File: src/rtl/verdict_pkg.sv
// verdict_pkg: FSM states and stream count shared by the verdict collector.
package verdict_pkg;
  localparam int STREAM_CNT = 2;
  typedef enum logic [1:0] {IDLE, EMIT0, EMIT1} fsm_state_t;
endpackage

File: src/rtl/verdict_fifo.sv
// verdict_fifo: synchronous FIFO; a push into a full FIFO is accepted when a pop shares the edge.
module verdict_fifo #(
  parameter int W     = 8,
  parameter int DEPTH = 8
) (
  input  logic                     clk,
  input  logic                     rst,
  input  logic                     i_push,
  input  logic [W-1:0]             i_data,
  input  logic                     i_pop,
  output logic [W-1:0]             o_head,
  output logic [$clog2(DEPTH):0]   o_count,
  output logic                     o_full,
  output logic                     o_empty
);
  localparam int AW = $clog2(DEPTH);
  localparam logic [AW:0] CAP = (AW+1)'(DEPTH);
  logic [W-1:0] r_mem [DEPTH];
  logic [AW-1:0] r_wp, r_rp;
  logic [AW:0] r_cnt;
  logic w_wr, w_rd;
  assign o_full  = r_cnt == CAP;
  assign o_empty = r_cnt == '0;
  assign w_rd    = i_pop & ~o_empty;
  assign w_wr    = i_push & (~o_full | w_rd);
  assign o_head  = r_mem[r_rp];
  assign o_count = r_cnt;
  always_ff @(posedge clk) begin
    if (!rst) begin
      r_wp  <= '0;
      r_rp  <= '0;
      r_cnt <= '0;
    end else begin
      r_wp  <= r_wp + AW'(w_wr);
      r_rp  <= r_rp + AW'(w_rd);
      r_cnt <= r_cnt + (AW+1)'(w_wr) - (AW+1)'(w_rd);
    end
  end
  always_ff @(posedge clk) if (w_wr) r_mem[r_wp] <= i_data;
endmodule

File: src/rtl/verdict_collector.sv
// verdict_collector: timestamps active monitor output cycles, buffers them, and drains one record per active stream.
module verdict_collector
  import verdict_pkg::*;
#(
  parameter int DATA_W = 64,
  parameter int TS_W   = 32,
  parameter int DEPTH  = 8,
  parameter int DROP_W = 16
) (
  input  logic              clk,
  input  logic              rst,
  input  logic              en,
  input  logic [DATA_W-1:0] output_0,
  input  logic              output_0_aktv,
  input  logic [DATA_W-1:0] output_1,
  input  logic              output_1_aktv,
  output logic              rec_valid,
  input  logic              rec_ready,
  output logic              rec_id,
  output logic [DATA_W-1:0] rec_data,
  output logic [TS_W-1:0]   rec_time,
  output logic              overflow,
  output logic [DROP_W-1:0] drop_count
);
  typedef struct packed {
    logic [TS_W-1:0]       ts;
    logic [STREAM_CNT-1:0] aktv;
    logic [DATA_W-1:0]     out0;
    logic [DATA_W-1:0]     out1;
  } entry_t;
  localparam int CW = $clog2(DEPTH) + 1;
  logic [TS_W-1:0] r_ts;
  entry_t r_cur, w_head, w_in;
  fsm_state_t r_state, w_next;
  logic [CW-1:0] w_count;
  logic [DROP_W-1:0] r_drops;
  logic r_ovf, w_full, w_empty, w_cap, w_pop, w_hs, w_last, w_drop;
  assign w_in   = '{ts: r_ts, aktv: {output_1_aktv, output_0_aktv}, out0: output_0, out1: output_1};
  assign w_cap  = en & (output_0_aktv | output_1_aktv);
  assign w_hs   = rec_valid & rec_ready;
  assign w_last = (r_state == EMIT1) | ((r_state == EMIT0) & ~r_cur.aktv[1]);
  // Loading the next entry on the last handshake keeps one record per cycle across entries.
  assign w_pop  = ~w_empty & ((r_state == IDLE) | (w_hs & w_last));
  assign w_drop = w_cap & w_full & ~w_pop;
  verdict_fifo #(.W($bits(entry_t)), .DEPTH(DEPTH)) u_fifo (
    .clk     (clk),
    .rst     (rst),
    .i_push  (w_cap),
    .i_data  (w_in),
    .i_pop   (w_pop),
    .o_head  (w_head),
    .o_count (w_count),
    .o_full  (w_full),
    .o_empty (w_empty)
  );
  always_comb begin
    w_next = r_state;
    if (w_pop) w_next = w_head.aktv[0] ? EMIT0 : EMIT1;
    else if (w_hs) w_next = ((r_state == EMIT0) && r_cur.aktv[1]) ? EMIT1 : IDLE;
  end
  always_ff @(posedge clk) begin
    if (!rst) begin
      r_ts    <= '0;
      r_state <= IDLE;
      r_cur   <= '0;
      r_ovf   <= 1'b0;
      r_drops <= '0;
    end else begin
      r_ts    <= r_ts + TS_W'(en);
      r_state <= w_next;
      if (w_pop) r_cur <= w_head;
      if (w_drop) r_ovf <= 1'b1;
      if (w_drop && !(&r_drops)) r_drops <= r_drops + DROP_W'(1);
    end
  end
  assign rec_valid  = r_state != IDLE;
  assign rec_id     = r_state == EMIT1;
  assign rec_data   = rec_id ? r_cur.out1 : r_cur.out0;
  assign rec_time   = r_cur.ts;
  assign overflow   = r_ovf;
  assign drop_count = r_drops;
  ap_count: assert property (@(posedge clk) disable iff (!rst)
    (w_full == (w_count == CW'(DEPTH))) && (w_empty == (w_count == '0)));
endmodule
File: config.mk
export PLATFORM = ihp-sg13g2
export DESIGN_NAME = verdict_collector
export DESIGN_NICKNAME = d
export VERILOG_FILES = /design/src/rtl/verdict_pkg.sv /design/src/rtl/verdict_fifo.sv /design/src/rtl/verdict_collector.sv
export SDC_FILE = /design/constraint.sdc
export NUM_CORES = 1
export LEC_CHECK = 0
export BUFFER_PORTS_ARGS = -buffer_cell sg13g2_buf_4
export CAP_MARGIN = 10
export CORE_ASPECT_RATIO = 1.25
export CORE_UTILIZATION = 40
export CTS_CLUSTER_SIZE = 5
export DETAILED_ROUTE_END_ITERATION = 10
export SLEW_MARGIN = 15
export SYNTH_ARGS = -nofsm -noshare
export SYNTH_HDL_FRONTEND = slang
export SYNTH_SLANG_ARGS = --single-unit
File: constraint.sdc
create_clock -name clk -period 3.7 [get_ports clk]
set_clock_uncertainty 0.2 [all_clocks]
set_input_delay 0 -clock clk [delete_from_list [all_inputs] [get_ports clk]]
set_output_delay 0 -clock clk [all_outputs]
set_load 0.02 [all_outputs]
* After elaboration in Yosys (flattened, before gate mapping)
Memory sizes are Yosys's and may differ from the RTL's. A register that Yosys moved wholly into a read port is not among the register bits.
Cells that the tools add are included.
** Word-level totals
- Output and inout port bits :: 115
- RAM bits :: 1296
- Input bits :: 134
- Register bits after elaboration :: 223
- Logic and storage cells :: 54
- Memories :: 1
** Cells by class
- Equality and inequality tests :: 3
- Muxes and demuxes :: 8
- Reductions and logical operators :: 8
- Bitwise gates (word level) :: 17
- $add $sub $neg :: 6
** Memory list
- u_fifo.r_mem :: words 8, bits a word 162, rd ports 1, clocked after memory_dff 1, wr ports 1, line verdict_fifo.sv:18 : logic [W-1:0] r_mem [DEPTH];
** Operators with widths (number)
- 2-to-1 mux 64 bit :: 1
- adder 32 x 1 -> 32 bit :: 1
- adder 16 x 1 -> 16 bit, second input constant :: 1
- AND reduction 16 bit :: 1
- AND 1 bit :: 9
- 2-to-1 mux 2 bit :: 4
- adder 3 x 1 -> 3 bit :: 2
- adder 4 x 1 -> 4 bit :: 1
- equality test 4 bit, second input constant :: 1
- zero test 4 bit :: 1
- inverter 1 bit :: 4
- bitwise OR 1 bit :: 4
- nonzero test 2 bit :: 2
- subtractor 4 x 1 -> 4 bit :: 1
- 2-to-1 mux 3 bit :: 1
- equality test 2 x 1 -> 1 bit, second input constant :: 1
- equality test 2 bit, second input constant :: 1
- logical AND 1 bit :: 2
- zero test 2 bit :: 1
- 2-to-1 mux 1 bit :: 2
- zero test 1 bit :: 1

* Longest topological paths before layout
Gate-level depths: netlist of run 1.
- Depth after elaboration :: 11
- Gate-level depth with buffers :: 11
- Depth with buffers taken out :: 5

* Modules after synthesis
Synthesis of run 1 repeated with hierarchy kept, for this count alone.
** Unflattened totals
- Cells, all modules :: 4688
- Area, all modules :: 130337.4 µm²
** Modules (own cells, without submodules)
- verdict_fifo :: times used 1, cells each 3577, sequential area each 63979.4 µm², area an instance 111596.5 µm²
- verdict_collector :: times used 1, cells each 1111, sequential area each 10385.6 µm², area an instance 18740.9 µm²

* Least setup slack after synthesis of run 1
OpenSTA, ideal clock, no wires.
- Path kind :: flip-flop to flip-flop
- From :: register r_drops[1] (netlist: drop_count[1])
- To :: register r_drops[13] (netlist: drop_count[13])
- Path buffers :: 4
- Clock period less this slack :: 1607 ps
- Arrival time :: 1285 ps
- Data required time :: 3378 ps
- Setup slack :: 2093 ps
- Cell stages (with the launch flop) :: 10
- Library setup time :: 122 ps
- Cells stage by stage :: dfrbpq_1 -> buf_8 -> and4_1 -> buf_2 -> and4_1 -> nand4_1 -> buf_1 -> buf_8 -> nor4_2 -> mux2_1
** Between the ends
- Longest elaborated chain between the ends :: 3
- Elaborated cells between the ends (all ways) :: 4
- Classes of those cells :: add/sub (1); reduce/logical (3)
** Ends and longest elaborated chain
- start: declaration :: line verdict_collector.sv:36 : logic [DROP_W-1:0] r_drops;
- start signal: assignment :: line verdict_collector.sv:73 : if (w_drop && !(&r_drops)) r_drops <= r_drops + DROP_W'(1);
- parallel branches: the longest is 3 deep, another holds adder 16 x 1 -> 16 bit
Parallel ways; which one is timed is not known.
A chain may end at the register's enable or synchronous reset.

* Worst setup path in the final report of run 1
- From :: input port rec_ready
- To :: memory u_fifo.r_mem[4][6] (netlist name)
** Between the ends
- Longest elaborated chain between the ends :: 9
** Ends and longest elaborated chain
- start: declaration :: line verdict_collector.sv:18 : input logic rec_ready,
- AND 1 bit :: line verdict_collector.sv:40 : assign w_hs = rec_valid & rec_ready;
- AND 1 bit :: line verdict_collector.sv:43 : assign w_pop = ~w_empty & ((r_state == IDLE) | (w_hs & w_last));
- bitwise OR 1 bit :: line verdict_collector.sv:43
- AND 1 bit :: line verdict_collector.sv:43
- AND 1 bit :: line verdict_fifo.sv:24 : assign w_rd = i_pop & ~o_empty;
- bitwise OR 1 bit :: line verdict_fifo.sv:25 : assign w_wr = i_push & (~o_full | w_rd);
- AND 1 bit :: line verdict_fifo.sv:25
- 2-to-1 mux 1 bit :: line verdict_fifo.sv:39 : always_ff @(posedge clk) if (w_wr) r_mem[r_wp] <= i_data;
- 2-to-1 mux 1 bit (not written as such) :: line verdict_fifo.sv:39
- end: declaration :: line verdict_fifo.sv:18
No other way between the ends.

==> results of run 1 <==
cells by family (layout without fill, tap and decap cells):
family / Yosys count / count (layout)
muxes: 1863 / 1863
DFF: 1518 / 1518
buffers and inverters: 602 / 1479
and+or+nand+nor: 523 / 523
AOI/OAI and AO/OA: 200 / 200
xor gates and xnor gates: 28 / 28
other: 1 / 1519
state kept, by name, indices dropped and copies added (netlist names):
name            count
r_cur             129
rec_time           32
u_fifo.r_wp         3
u_fifo.r_mem     1296
u_fifo.o_count      4
r_state             2
drop_count         16
r_ts               32
u_fifo.r_rp         3
overflow            1
worst reg2reg max path, delay by kind of cell (launching register included):
| kind | cells | stage delay, ns |
|---|---|---|
| multiplexers | 1 | 0.23 |
| flip-flops | 1 | 0.18 |
| AO/OA/AOI/OAI | 1 | 0.16 |
| AND/OR/NAND/NOR | 2 | 0.84 |
| buffers and inverters | 4 | 1.00 |
timing repair:
item                       CTS  global route
hold buffers               266             0
hold endpoints to repair  1100             0
resized for setup            0             0
placed cells by master, fill, tap and decap left out, types with 65 or more instances in the layout:
master	netlist	layout
mux2_1	1539	1539
dfrbpq_1	1518	1518
tiehi	1	1518
buf_1	284	452
buf_16	90	401
nand2_1	340	340
mux4_1	324	324
dlygate4sd3_1	0	266
buf_4	34	263
a21oi_1	176	176
buf_2	102	65
how the worst max path moves through the flow:
stage | endpoint | cells after the start | start
6_report | u_fifo.r_mem[4][6]$_DFFE_PP_ | 11 | rec_ready
5_1_grt | rec_data[57] | 7 | r_state[0]$_SDFFE_PN0P_
4_1_cts | rec_data[56] | 7 | r_state[0]$_SDFFE_PN0P_
3_5_place_dp | u_fifo.r_mem[4][6]$_DFFE_PP_ | 8 | r_state[0]$_SDFFE_PN0P_
3_3_place_gp | u_fifo.r_mem[4][14]$_DFFE_PP_ | 8 | r_state[0]$_SDFFE_PN0P_
2_1_floorplan | drop_count[13]$_SDFFE_PN0P_ | 9 | drop_count[1]$_SDFFE_PN0P_
power by group through the flow:
stage	registers, mW	clock network (mW)	logic, mW
2_1_floorplan	26.4	0	5.63
3_3_place_gp	26.8	0	7.78
3_5_place_dp	26.9	0	7.84
4_1_cts	26.7	22.0	8.08
5_1_grt	26.9	22.7	8.70
6_report	26.7	21.9	7.93
metrics by stage:
step                      instance area (sq um)  power, mW
after global placement                   140200      34.59
after floorplan                          141500      32.02
after detailed placement                 140200      34.72
after CTS                                162700      56.84
after global routing                     162700      58.36
final                                    162700      56.56
final cells by class:
cell class	instances	area [sq um]
Sequential cell	1518	74370
Clock buffer	401	18190
Inverter	25	139.7
Clock inverter	1	7.258
Tie cell	1518	11020
Timing Repair Buffer	1052	12170
Antenna cell	1	5.443
Multi-Input combinational cell	2614	46840
Fill cell	16890	161300
layer usage:
layer	part of all wire (%)	vias to the layer above
Metal3	45	260
Metal2	54	18850
Metal4	0.79	6
Metal5	0.020	-
Metal1	-	21880
==> impl_metrics.csv, run 1 <==
group,metric,value,unit
logic_synthesis,synth_top_area_cell,"dfrbpq_1",
logic_synthesis,ys_ff_latch,1518,
sta,fin_ws,0.7645,ns
sta,slew_headroom,68.28,%
sta,hold_viol,0,
min_path,hold_end,"r_cur[105]$_SDFFE_PN0P_",
logic_synthesis,synth-compound-area-share,1.429,%
setup_path,timing.rr.end,"u_fifo.r_mem[4][6]$_DFFE_PP_",
setup_path,path_class,"primary input to flip-flop",
clock_network,cts_buffers,385,
min_path,holdPathStages,2,
final_layout,area_delta_synth_final,24.71,%
setup_path,required,3.83,ns
global_routing,grt_pass1_wl,365200,microns
pwr,switching_share,19.56,%
global_routing,metal2_usage,20.37,%
run_status,outcome,"finished with violations",
sta,setup_viol,0,
die,ioPinCount,249,
setup_path,crit_fanout,8,
setup_path,critPathMaxStageDelay,0.67,ns
logic_synthesis,yosysMostFrequentCell,"mux2_1",
die,die_h,673.6,microns
die,nWellTaps,0,
logic_synthesis,synth_warnings,1,
route,routed_wl,246100,microns
setup_path,slowest_stage,"nor4_2",
sta,whs,0.08963,ns
route,wl_metal2,133600,microns
pwr,leakage,11420,nW
sta,period_minus_slack,2.935,ns
global_routing,grt_pass1_vias,45920,
setup_path,crit_path_start_kind,"primary input",
die,die_x,545.9,microns
route,drt-pass1-iter-count,5,
die,core-area,0.3240,sq mm
place,dp_hpwl,180600,microns
route,ant_nets,0,
route,dr_wl_metal3,110500,microns
logic_synthesis,syn-instance-count,4735,
logic_synthesis,synthDistinctLibCells,38,
sta,post-route-period-util,79.34,%
clock_network,clkTransAtPathRegs,0.02,ns
route,drc,0,
die,start_util,40.27,%
sta,tightest_slew,0.7953,ns
sta,drv_fanout,1,
min_path,hold_class,"flip-flop to flip-flop",
setup_path,cp-end-kind,"flip-flop",
place,dpl.cell_count,6461,
pwr,ir_drop,14.37,mV
clock_network,cts_max_path_buffers,4,
global_routing,use_metal3,14.14,%
logic_synthesis,avgSynthCellArea,27.56,sq um
clock_network,h-tree-depth,6,
pwr,p_int,45.48,mW
logic_synthesis,synth_comb_area_leader,"multiplexers",
sta,rsz0062_at_grt,"no",
clock_network,root_buffer,"buf_16",
logic_synthesis,netlist.area_leader.share,56.99,%
die,dieArea,0.3677,sq mm
logic_synthesis,netlist_top_cells_area,"dfrbpq_1, mux2_1, mux4_1, buf_16, nand2_1",
logic_synthesis,syn_area,0.1305,sq mm
pwr,p_per_area,347.5,mW/mm^2
global_routing,grt_max_degree,17,
route,post_drt_wl_per_cell,34.51,microns
global_routing,antenna_found_initial,4,
setup_path,arrival,3.06,ns
setup_path,crit-reg2reg-launch,"r_state[0]$_SDFFE_PN0P_",
pwr,p_switching,11.06,mW
die,fp-row-count,168,
setup_path,critPathBufInv,7,
final_layout,drive_above_1_share,10.56,%
setup_path,reg2reg_slack,0.98,ns
pwr,pwr-share-clk,38.7,%
final_layout,post-route-util,50.22,%
clock_network,clkSinkCount,1518,
logic_synthesis,synth_common_cells,"mux2_1, dfrbpq_1, nand2_1, mux4_1, buf_1",
place,port_buffers,248,
min_path,hold_start,"r_cur[105]$_SDFFE_PN0P_",
setup_path,r2r_cells,8,
route,drt_iter0_drc,1421,
logic_synthesis,yosys.area_share.simple,3.293,%
route,num_vias,41000,
final_layout,fin_cells,7130,
route,avgViaCountPerCell,5.750,
global_routing,top_usage_layer,"Metal2",
logic_synthesis,synth_xor_area_share,0.3115,%
pwr,combPwrFrac,14.0,%
global_routing,grt-ovfl-total,0,
setup_path,crit_family,"buffers and inverters",
clock_network,cts_tree,"done",
logic_synthesis,synth-main-ff-cell,"dfrbpq_1",
final_layout,layout.nets,7248,
logic_synthesis,ys_seq_area_share,56.99,%
logic_synthesis,muxShareOfSynthArea,30.86,%
run_status,violations,"max-fanout violations",
place,globalplace.congestion,0.4688,
run,cap_violations,0,
sta,finalSetupTns,0,ns
clock_network,postCtsSetupRepairBufs,0,
place,pre_cts_slack,0.9733,ns
setup_path,crit_chain,"dlygate4sd3_1 > buf_4 > dlygate4sd3_1 > inv_2 > nor2_1 > nor3_2 > buf_1 > nor4_2 > buf_2 > buf_1 > mux2_1",
sta,fmax,340.7,MHz
pwr,p_seq_share,47.2,%
clock_network,clock_latency,0.45,ns
sta,drv_slew,0,
global_routing,grt_usage,8.527,%
global_routing,grt_util_metal4,0.06555,%
route,wl_metal4,1950,microns
(Power assumes the default switching activity.)
==> inputs of run 2 (changes only) <==
==> constraint.sdc (replaced) <==
create_clock -name clk -period 2.5 [get_ports clk]
set_clock_uncertainty 0.2 [all_clocks]
set_input_delay 0 -clock clk [delete_from_list [all_inputs] [get_ports clk]]
set_output_delay 0 -clock clk [all_outputs]
set_load 0.02 [all_outputs]
==> run 2 against run 1 <==
  * The flow still finishes with violations (max-fanout violations)
  * Register-to-register slack got worse by 0.67 ns
  * Non-clock buffer count rose by 54
  * Final area rose by 0.62%
  * Critical endpoint is now u_fifo.r_mem[6][13]$_DFFE_PP_
  * Highest routed layer unchanged
==> impl_metrics.csv, run 2 (synthesized netlist as in run 1, its figures left out) <==
group,metric,value,unit
clock_network,cts_max_path_buffers,4,
sta,hold_viol,0,
route,num_vias,40820,
die,nWellTaps,0,
setup_path,arrival,2.55,ns
route,post_drt_wl_per_cell,34.18,microns
sta,drv_slew,0,
setup_path,crit_family,"buffers and inverters",
final_layout,area_delta_synth_final,25.48,%
global_routing,grt-ovfl-total,0,
final_layout,drive_above_1_share,12.08,%
place,port_buffers,248,
clock_network,h-tree-depth,6,
sta,setup_viol,0,
global_routing,grt_pass1_vias,45940,
final_layout,regMostFlops,"u_fifo.r_mem",
route,routed_wl,245600,microns
setup_path,path_class,"primary input to flip-flop",
sta,finalSetupTns,0,ns
clock_network,root_buffer,"buf_16",
sta,slew_headroom,73.51,%
global_routing,grt_pass1_wl,365200,microns
sta,whs,0.08947,ns
die,die_h,673.6,microns
clock_network,clock_latency,0.45,ns
final_layout,reg_top3,"u_fifo.r_mem x1296, r_cur x129",
pwr,leakage,11410,nW
sta,period_minus_slack,2.427,ns
final_layout,final_cell_mix,"mux2_1, dfrbpq_1, tiehi, buf_16, buf_1",
pwr,ir_drop,19.86,mV
global_routing,grt_usage,8.523,%
setup_path,slowest_stage,"dlygate4sd3_1",
clock_network,cts_tree,"done",
clock_network,clkSinkCount,1518,
clock_network,cts_buffers,385,
place,globalplace.congestion,0.4658,
run,cap_violations,0,
setup_path,crit_path_start_kind,"primary input",
global_routing,grt_max_degree,17,
setup_path,critPathMaxStageDelay,0.40,ns
setup_path,required,2.62,ns
final_layout,layout_commonest_cell,"mux2_1",
route,avgViaCountPerCell,5.680,
die,core-area,0.3240,sq mm
route,ant_nets,0,
sta,fin_ws,0.07348,ns
min_path,hold_class,"flip-flop to flip-flop",
setup_path,cp-end-kind,"flip-flop",
sta,tightest_slew,0.6643,ns
setup_path,critPathBufInv,8,
place,pre_cts_slack,0.2393,ns
place,dp_hpwl,181800,microns
die,dieArea,0.3677,sq mm
sta,rsz0062_at_grt,"no",
die,fp-row-count,168,
sta,post-route-period-util,97.06,%
setup_path,crit_chain,"dlygate4sd3_1 > buf_4 > dlygate4sd3_1 > inv_2 > nor2_1 > nor3_2 > buf_1 > nor4_1 > buf_4 > buf_2 > buf_2 > mux2_1",
sta,drv_fanout,1,
setup_path,crit_fanout,8,
global_routing,antenna_found_initial,5,
route,drt_iter0_drc,1465,
pwr,p_per_area,512.6,mW/mm^2
route,drt-pass1-iter-count,5,
die,start_util,40.27,%
die,die_x,545.9,microns
sta,fmax,412.1,MHz
die,ioPinCount,249,
route,drc,0,
final_layout,largest_register_ffs,1296,
run_status,violations,"max-fanout violations",
run_status,outcome,"finished with violations",
clock_network,clkTransAtPathRegs,0.02,ns
final_layout,layout.nets,7302,
-- run 2: cell count changes in the layout (fill, tap and decap cells not counted), moves of 2 or more --
| cell | change |
|---|---|
| buf_2 | +78 |
| buf_1 | -56 |
| buf_8 | +21 |
| buf_4 | +12 |
| antennanp | +2 |
| dlygate4sd3_1 | -2 |
-- run 2: what timing repair did --
| action | 4_1_cts | 5_1_grt |
|---|---|---|
| hold endpoints to repair | 1166 | 0 |
| hold buffers | 264 | 0 |
| gates resized for setup | 1 | 2 |
| endpoints found under the setup margin | 17 | 67 |
| pin swaps | 0 | 0 |
| setup buffers | 0 | 0 |
| gates cloned | 0 | 0 |
-- run 2: power by group --
part / total [mW] / internal, mW / switching [mW]
Combinational: 12.0 / 6.24 / 5.80
Clock: 32.4 / 23.3 / 9.11
Sequential: 39.5 / 38.1 / 1.46
-- run 2: worst reg2reg max path, stage delays in order (launching register included) --
cell	delay (ns)
dfrbpq_1	0.18
nand2b_2	0.12
a21oi_2	0.15
nor3_2	0.13
buf_1	0.21
nor4_1	0.24
buf_4	0.24
buf_2	0.21
buf_2	0.20
mux2_1	0.19
-- run 2: final timing paths --
kind / from / endpoint / slack (ns) / depth (start not counted)
hold / removal: r_cur[30]$_SDFFE_PN0P_ / r_cur[30]$_SDFFE_PN0P_ / 0.09 / 2
setup / recovery: rec_ready / u_fifo.r_mem[6][13]$_DFFE_PP_ / 0.07 / 12
setup reg to reg: r_cur[129]$_SDFFE_PN0P_ / u_fifo.r_mem[6][13]$_DFFE_PP_ / 0.31 / 9
hold reg to reg: r_cur[30]$_SDFFE_PN0P_ / r_cur[30]$_SDFFE_PN0P_ / 0.09 / 2
-- run 2: per-layer routing --
layer   wire length (microns)  part of all wire (%)  GRT usage (%)
Metal2                 134800                    55          20.53
Metal3                 109300                    45          14.05
Metal4                   1372                  0.56              0
Metal5                     43                 0.018              0
-- run 2: through the flow --
step	instances	power [mW]	utilization, %	instance area, sq um
final	7186	83.94	50.54	163700
after CTS	7183	84.40	50.53	163700
after global routing	7186	86.61	50.54	163700
after global placement	6517	51.48	43.58	141200
after detailed placement	6517	51.66	43.58	141200
after floorplan	6252	47.39	-	141500
-- run 2: layout make-up --
cell class | instances | area, sq um
Sequential cell | 1518 | 74370
Inverter | 25 | 141.5
Antenna cell | 3 | 16.33
Clock inverter | 1 | 7.258
Multi-Input combinational cell | 2614 | 46850
Clock buffer | 401 | 18190
Tie cell | 1518 | 11020
Timing Repair Buffer | 1106 | 13160
Fill cell | 16730 | 160300
==> inputs of run 3 (changes only) <==
--- a/config.mk
+++ b/config.mk
@@ -11,6 +11,7 @@
 export CORE_UTILIZATION = 40
 export CTS_CLUSTER_SIZE = 5
 export DETAILED_ROUTE_END_ITERATION = 10
+export SETUP_SLACK_MARGIN = 0.1
 export SLEW_MARGIN = 15
 export SYNTH_ARGS = -nofsm -noshare
 export SYNTH_HDL_FRONTEND = slang
==> run 3 against run 2 <==
  * The run still ends with max-fanout violations unresolved
  * Sequential share of layout area about the same
  * First-iteration DRC count grew 2.7%
  * Clock power about the same
  * Via count shrank 0.15%
  * Hold slack about the same
  * Combinational power hardly changed
  * Setup slack better by 0.11 ns
  * Final area about the same
  * Non-clock buffer count grew 2
  * Total power about the same
  * Wire length hardly changed
  * Critical endpoint unchanged
==> impl_metrics.csv, run 3 (synthesized netlist as in run 1, its figures left out) <==
group,metric,value,unit
run_status,violations,"max-fanout violations",
place,port_buffers,248,
final_layout,final_cell_mix,"mux2_1, dfrbpq_1, tiehi, buf_16, buf_1",
min_path,holdPathStages,2,
pwr,ir_drop,19.83,mV
setup_path,arrival,2.44,ns
sta,rsz0062_at_grt,"no",
place,dpl_cell_area,0.1412,sq mm
global_routing,grt_pass1_wl,365200,microns
run,cap_violations,0,
final_layout,area_delta_synth_final,25.50,%
sta,fmax,431.8,MHz
clock_network,root_buffer,"buf_16",
setup_path,path_class,"primary input to flip-flop",
final_layout,regMostFlops,"u_fifo.r_mem",
setup_path,critPathMaxStageDelay,0.40,ns
global_routing,grt_max_degree,17,
global_routing,antenna_found_initial,5,
global_routing,grt-ovfl-total,0,
sta,drv_slew,0,
sta,finalSetupTns,0,ns
final_layout,largest_register_ffs,1296,
setup_path,cp-end-kind,"flip-flop",
final_layout,layout.nets,7304,
run_status,outcome,"finished with violations",
route,avgViaCountPerCell,5.670,
global_routing,grt_pass1_vias,45940,
pwr,leakage,11410,nW
setup_path,crit_chain,"dlygate4sd3_1 > buf_4 > dlygate4sd3_1 > inv_2 > nor2_2 > nor3_2 > buf_1 > nor4_1 > buf_4 > buf_2 > buf_2 > mux2_1",
setup_path,reg2reg_slack,0.31,ns
place,globalplace.congestion,0.4658,
sta,slew_headroom,71.58,%
place,pre_cts_slack,0.2393,ns
route,ant_nets,0,
final_layout,drive_above_1_share,12.11,%
clock_network,cts_max_path_buffers,4,
die,ioPinCount,249,
final_layout,stdcell_area,0.1638,sq mm
final_layout,reg_top3,"u_fifo.r_mem x1296, r_cur x129",
setup_path,crit_path_start_kind,"primary input",
route,num_vias,40760,
place,dp_hpwl,181800,microns
setup_path,required,2.62,ns
setup_path,crit-reg2reg-launch,"r_cur[129]$_SDFFE_PN0P_",
sta,hold_viol,0,
route,drt-pass1-iter-count,5,
pwr,p_per_area,512.6,mW/mm^2
clock_network,clkSinkCount,1518,
clock_network,clock_latency,0.45,ns
sta,tightest_slew,0.7125,ns
route,drc,0,
min_path,hold_start,"r_cur[30]$_SDFFE_PN0P_",
setup_path,r2r_cells,9,
route,drt_iter0_drc,1505,
route,routed_wl,245800,microns
die,start_util,40.27,%
sta,setup_viol,0,
die,dieArea,0.3677,sq mm
min_path,hold_end,"r_cur[30]$_SDFFE_PN0P_",
clock_network,cts_buffers,385,
final_layout,post-route-util,50.54,%
die,die_h,673.6,microns
final_layout,layout_commonest_cell,"mux2_1",
die,core-area,0.3240,sq mm
sta,fin_ws,0.1841,ns
route,post_drt_wl_per_cell,34.19,microns
die,nWellTaps,0,
clock_network,clkTransAtPathRegs,0.02,ns
sta,post-route-period-util,92.64,%
clock_network,h-tree-depth,6,
sta,drv_fanout,1,
clock_network,cts_tree,"done",
min_path,hold_class,"flip-flop to flip-flop",
setup_path,slowest_stage,"dlygate4sd3_1",
die,fp-row-count,168,
global_routing,grt_usage,8.523,%
die,die_x,545.9,microns
sta,whs,0.08954,ns
sta,period_minus_slack,2.316,ns
setup_path,timing.rr.end,"u_fifo.r_mem[6][13]$_DFFE_PP_",
setup_path,crit_fanout,8,
[run 3: cell count changes in the layout (fill, tap and decap cells not counted), sizes merged]
cell and delta:
buf +2
[run 3: layout make-up]
| type | instances | area (sq um) |
|---|---|---|
| fillers | 16720 | 160300 |
| flip-flops and latches | 1518 | 74370 |
| multi-input cells | 2614 | 46850 |
| clock buffers | 401 | 18190 |
| repair buffers | 1108 | 13180 |
| tie cells | 1518 | 11020 |
| inverters | 25 | 141.5 |
| diodes | 3 | 16.33 |
| clock inverters | 1 | 7.258 |
[run 3: how the worst max path moves through the flow]
stage | start | end | slack [ns] | cells past startpoint
3_3_place_gp | r_cur[129]$_SDFFE_PN0P_ | u_fifo.r_mem[7][83]$_DFFE_PP_ | 0.27 | 9
6_report | rec_ready | u_fifo.r_mem[6][13]$_DFFE_PP_ | 0.18 | 12
5_1_grt | r_state[0]$_SDFFE_PN0P_ | rec_data[14] | 0.11 | 7
3_5_place_dp | r_cur[129]$_SDFFE_PN0P_ | u_fifo.r_mem[7][81]$_DFFE_PP_ | 0.24 | 9
2_1_floorplan | drop_count[1]$_SDFFE_PN0P_ | drop_count[13]$_SDFFE_PN0P_ | 0.89 | 9
4_1_cts | rec_ready | u_fifo.r_mem[7][34]$_DFFE_PP_ | 0.16 | 12
[run 3: layer usage]
| metal | part of all wire [%] | routed length [microns] | track usage (%) | up-vias |
|---|---|---|---|---|
| Metal1 | - | - | - | 21990 |
| Metal5 | 0.014 | 34 | 0 | - |
| Metal3 | 45 | 109400 | 14.05 | 190 |
| Metal2 | 55 | 135200 | 20.53 | 18570 |
| Metal4 | 0.46 | 1142 | 0 | 6 |
[run 3: critical path: cells and delay by family]
| kind | cells | cell delay [ns] |
|---|---|---|
| simple gates | 3 | 0.47 |
| buf+inv | 8 | 1.76 |
| mux | 1 | 0.19 |
[run 3: timing repair]
item,CTS,global route
setup buffers,2,0
resized for setup,1,3
gates cloned,0,0
endpoints found under the setup margin,33,278
endpoints found under the hold margin,1166,0
hold buffers,264,0
[run 3: per-stage QoR]
stage,cells,power [mW]
finish,7188,83.95
global route,7188,86.62
CTS,7185,84.41
detailed placement,6517,51.66
global placement,6517,51.48
floorplan,6252,47.39
[run 3: report_power, final]
| group | switching [mW] | total, mW | internal [mW] |
|---|---|---|---|
| clock network | 9.11 | 32.4 | 23.3 |
| registers | 1.46 | 39.5 | 38.1 |
| logic | 5.81 | 12.1 | 6.25 |
| total | 16.4 | 84.0 | 67.6 |
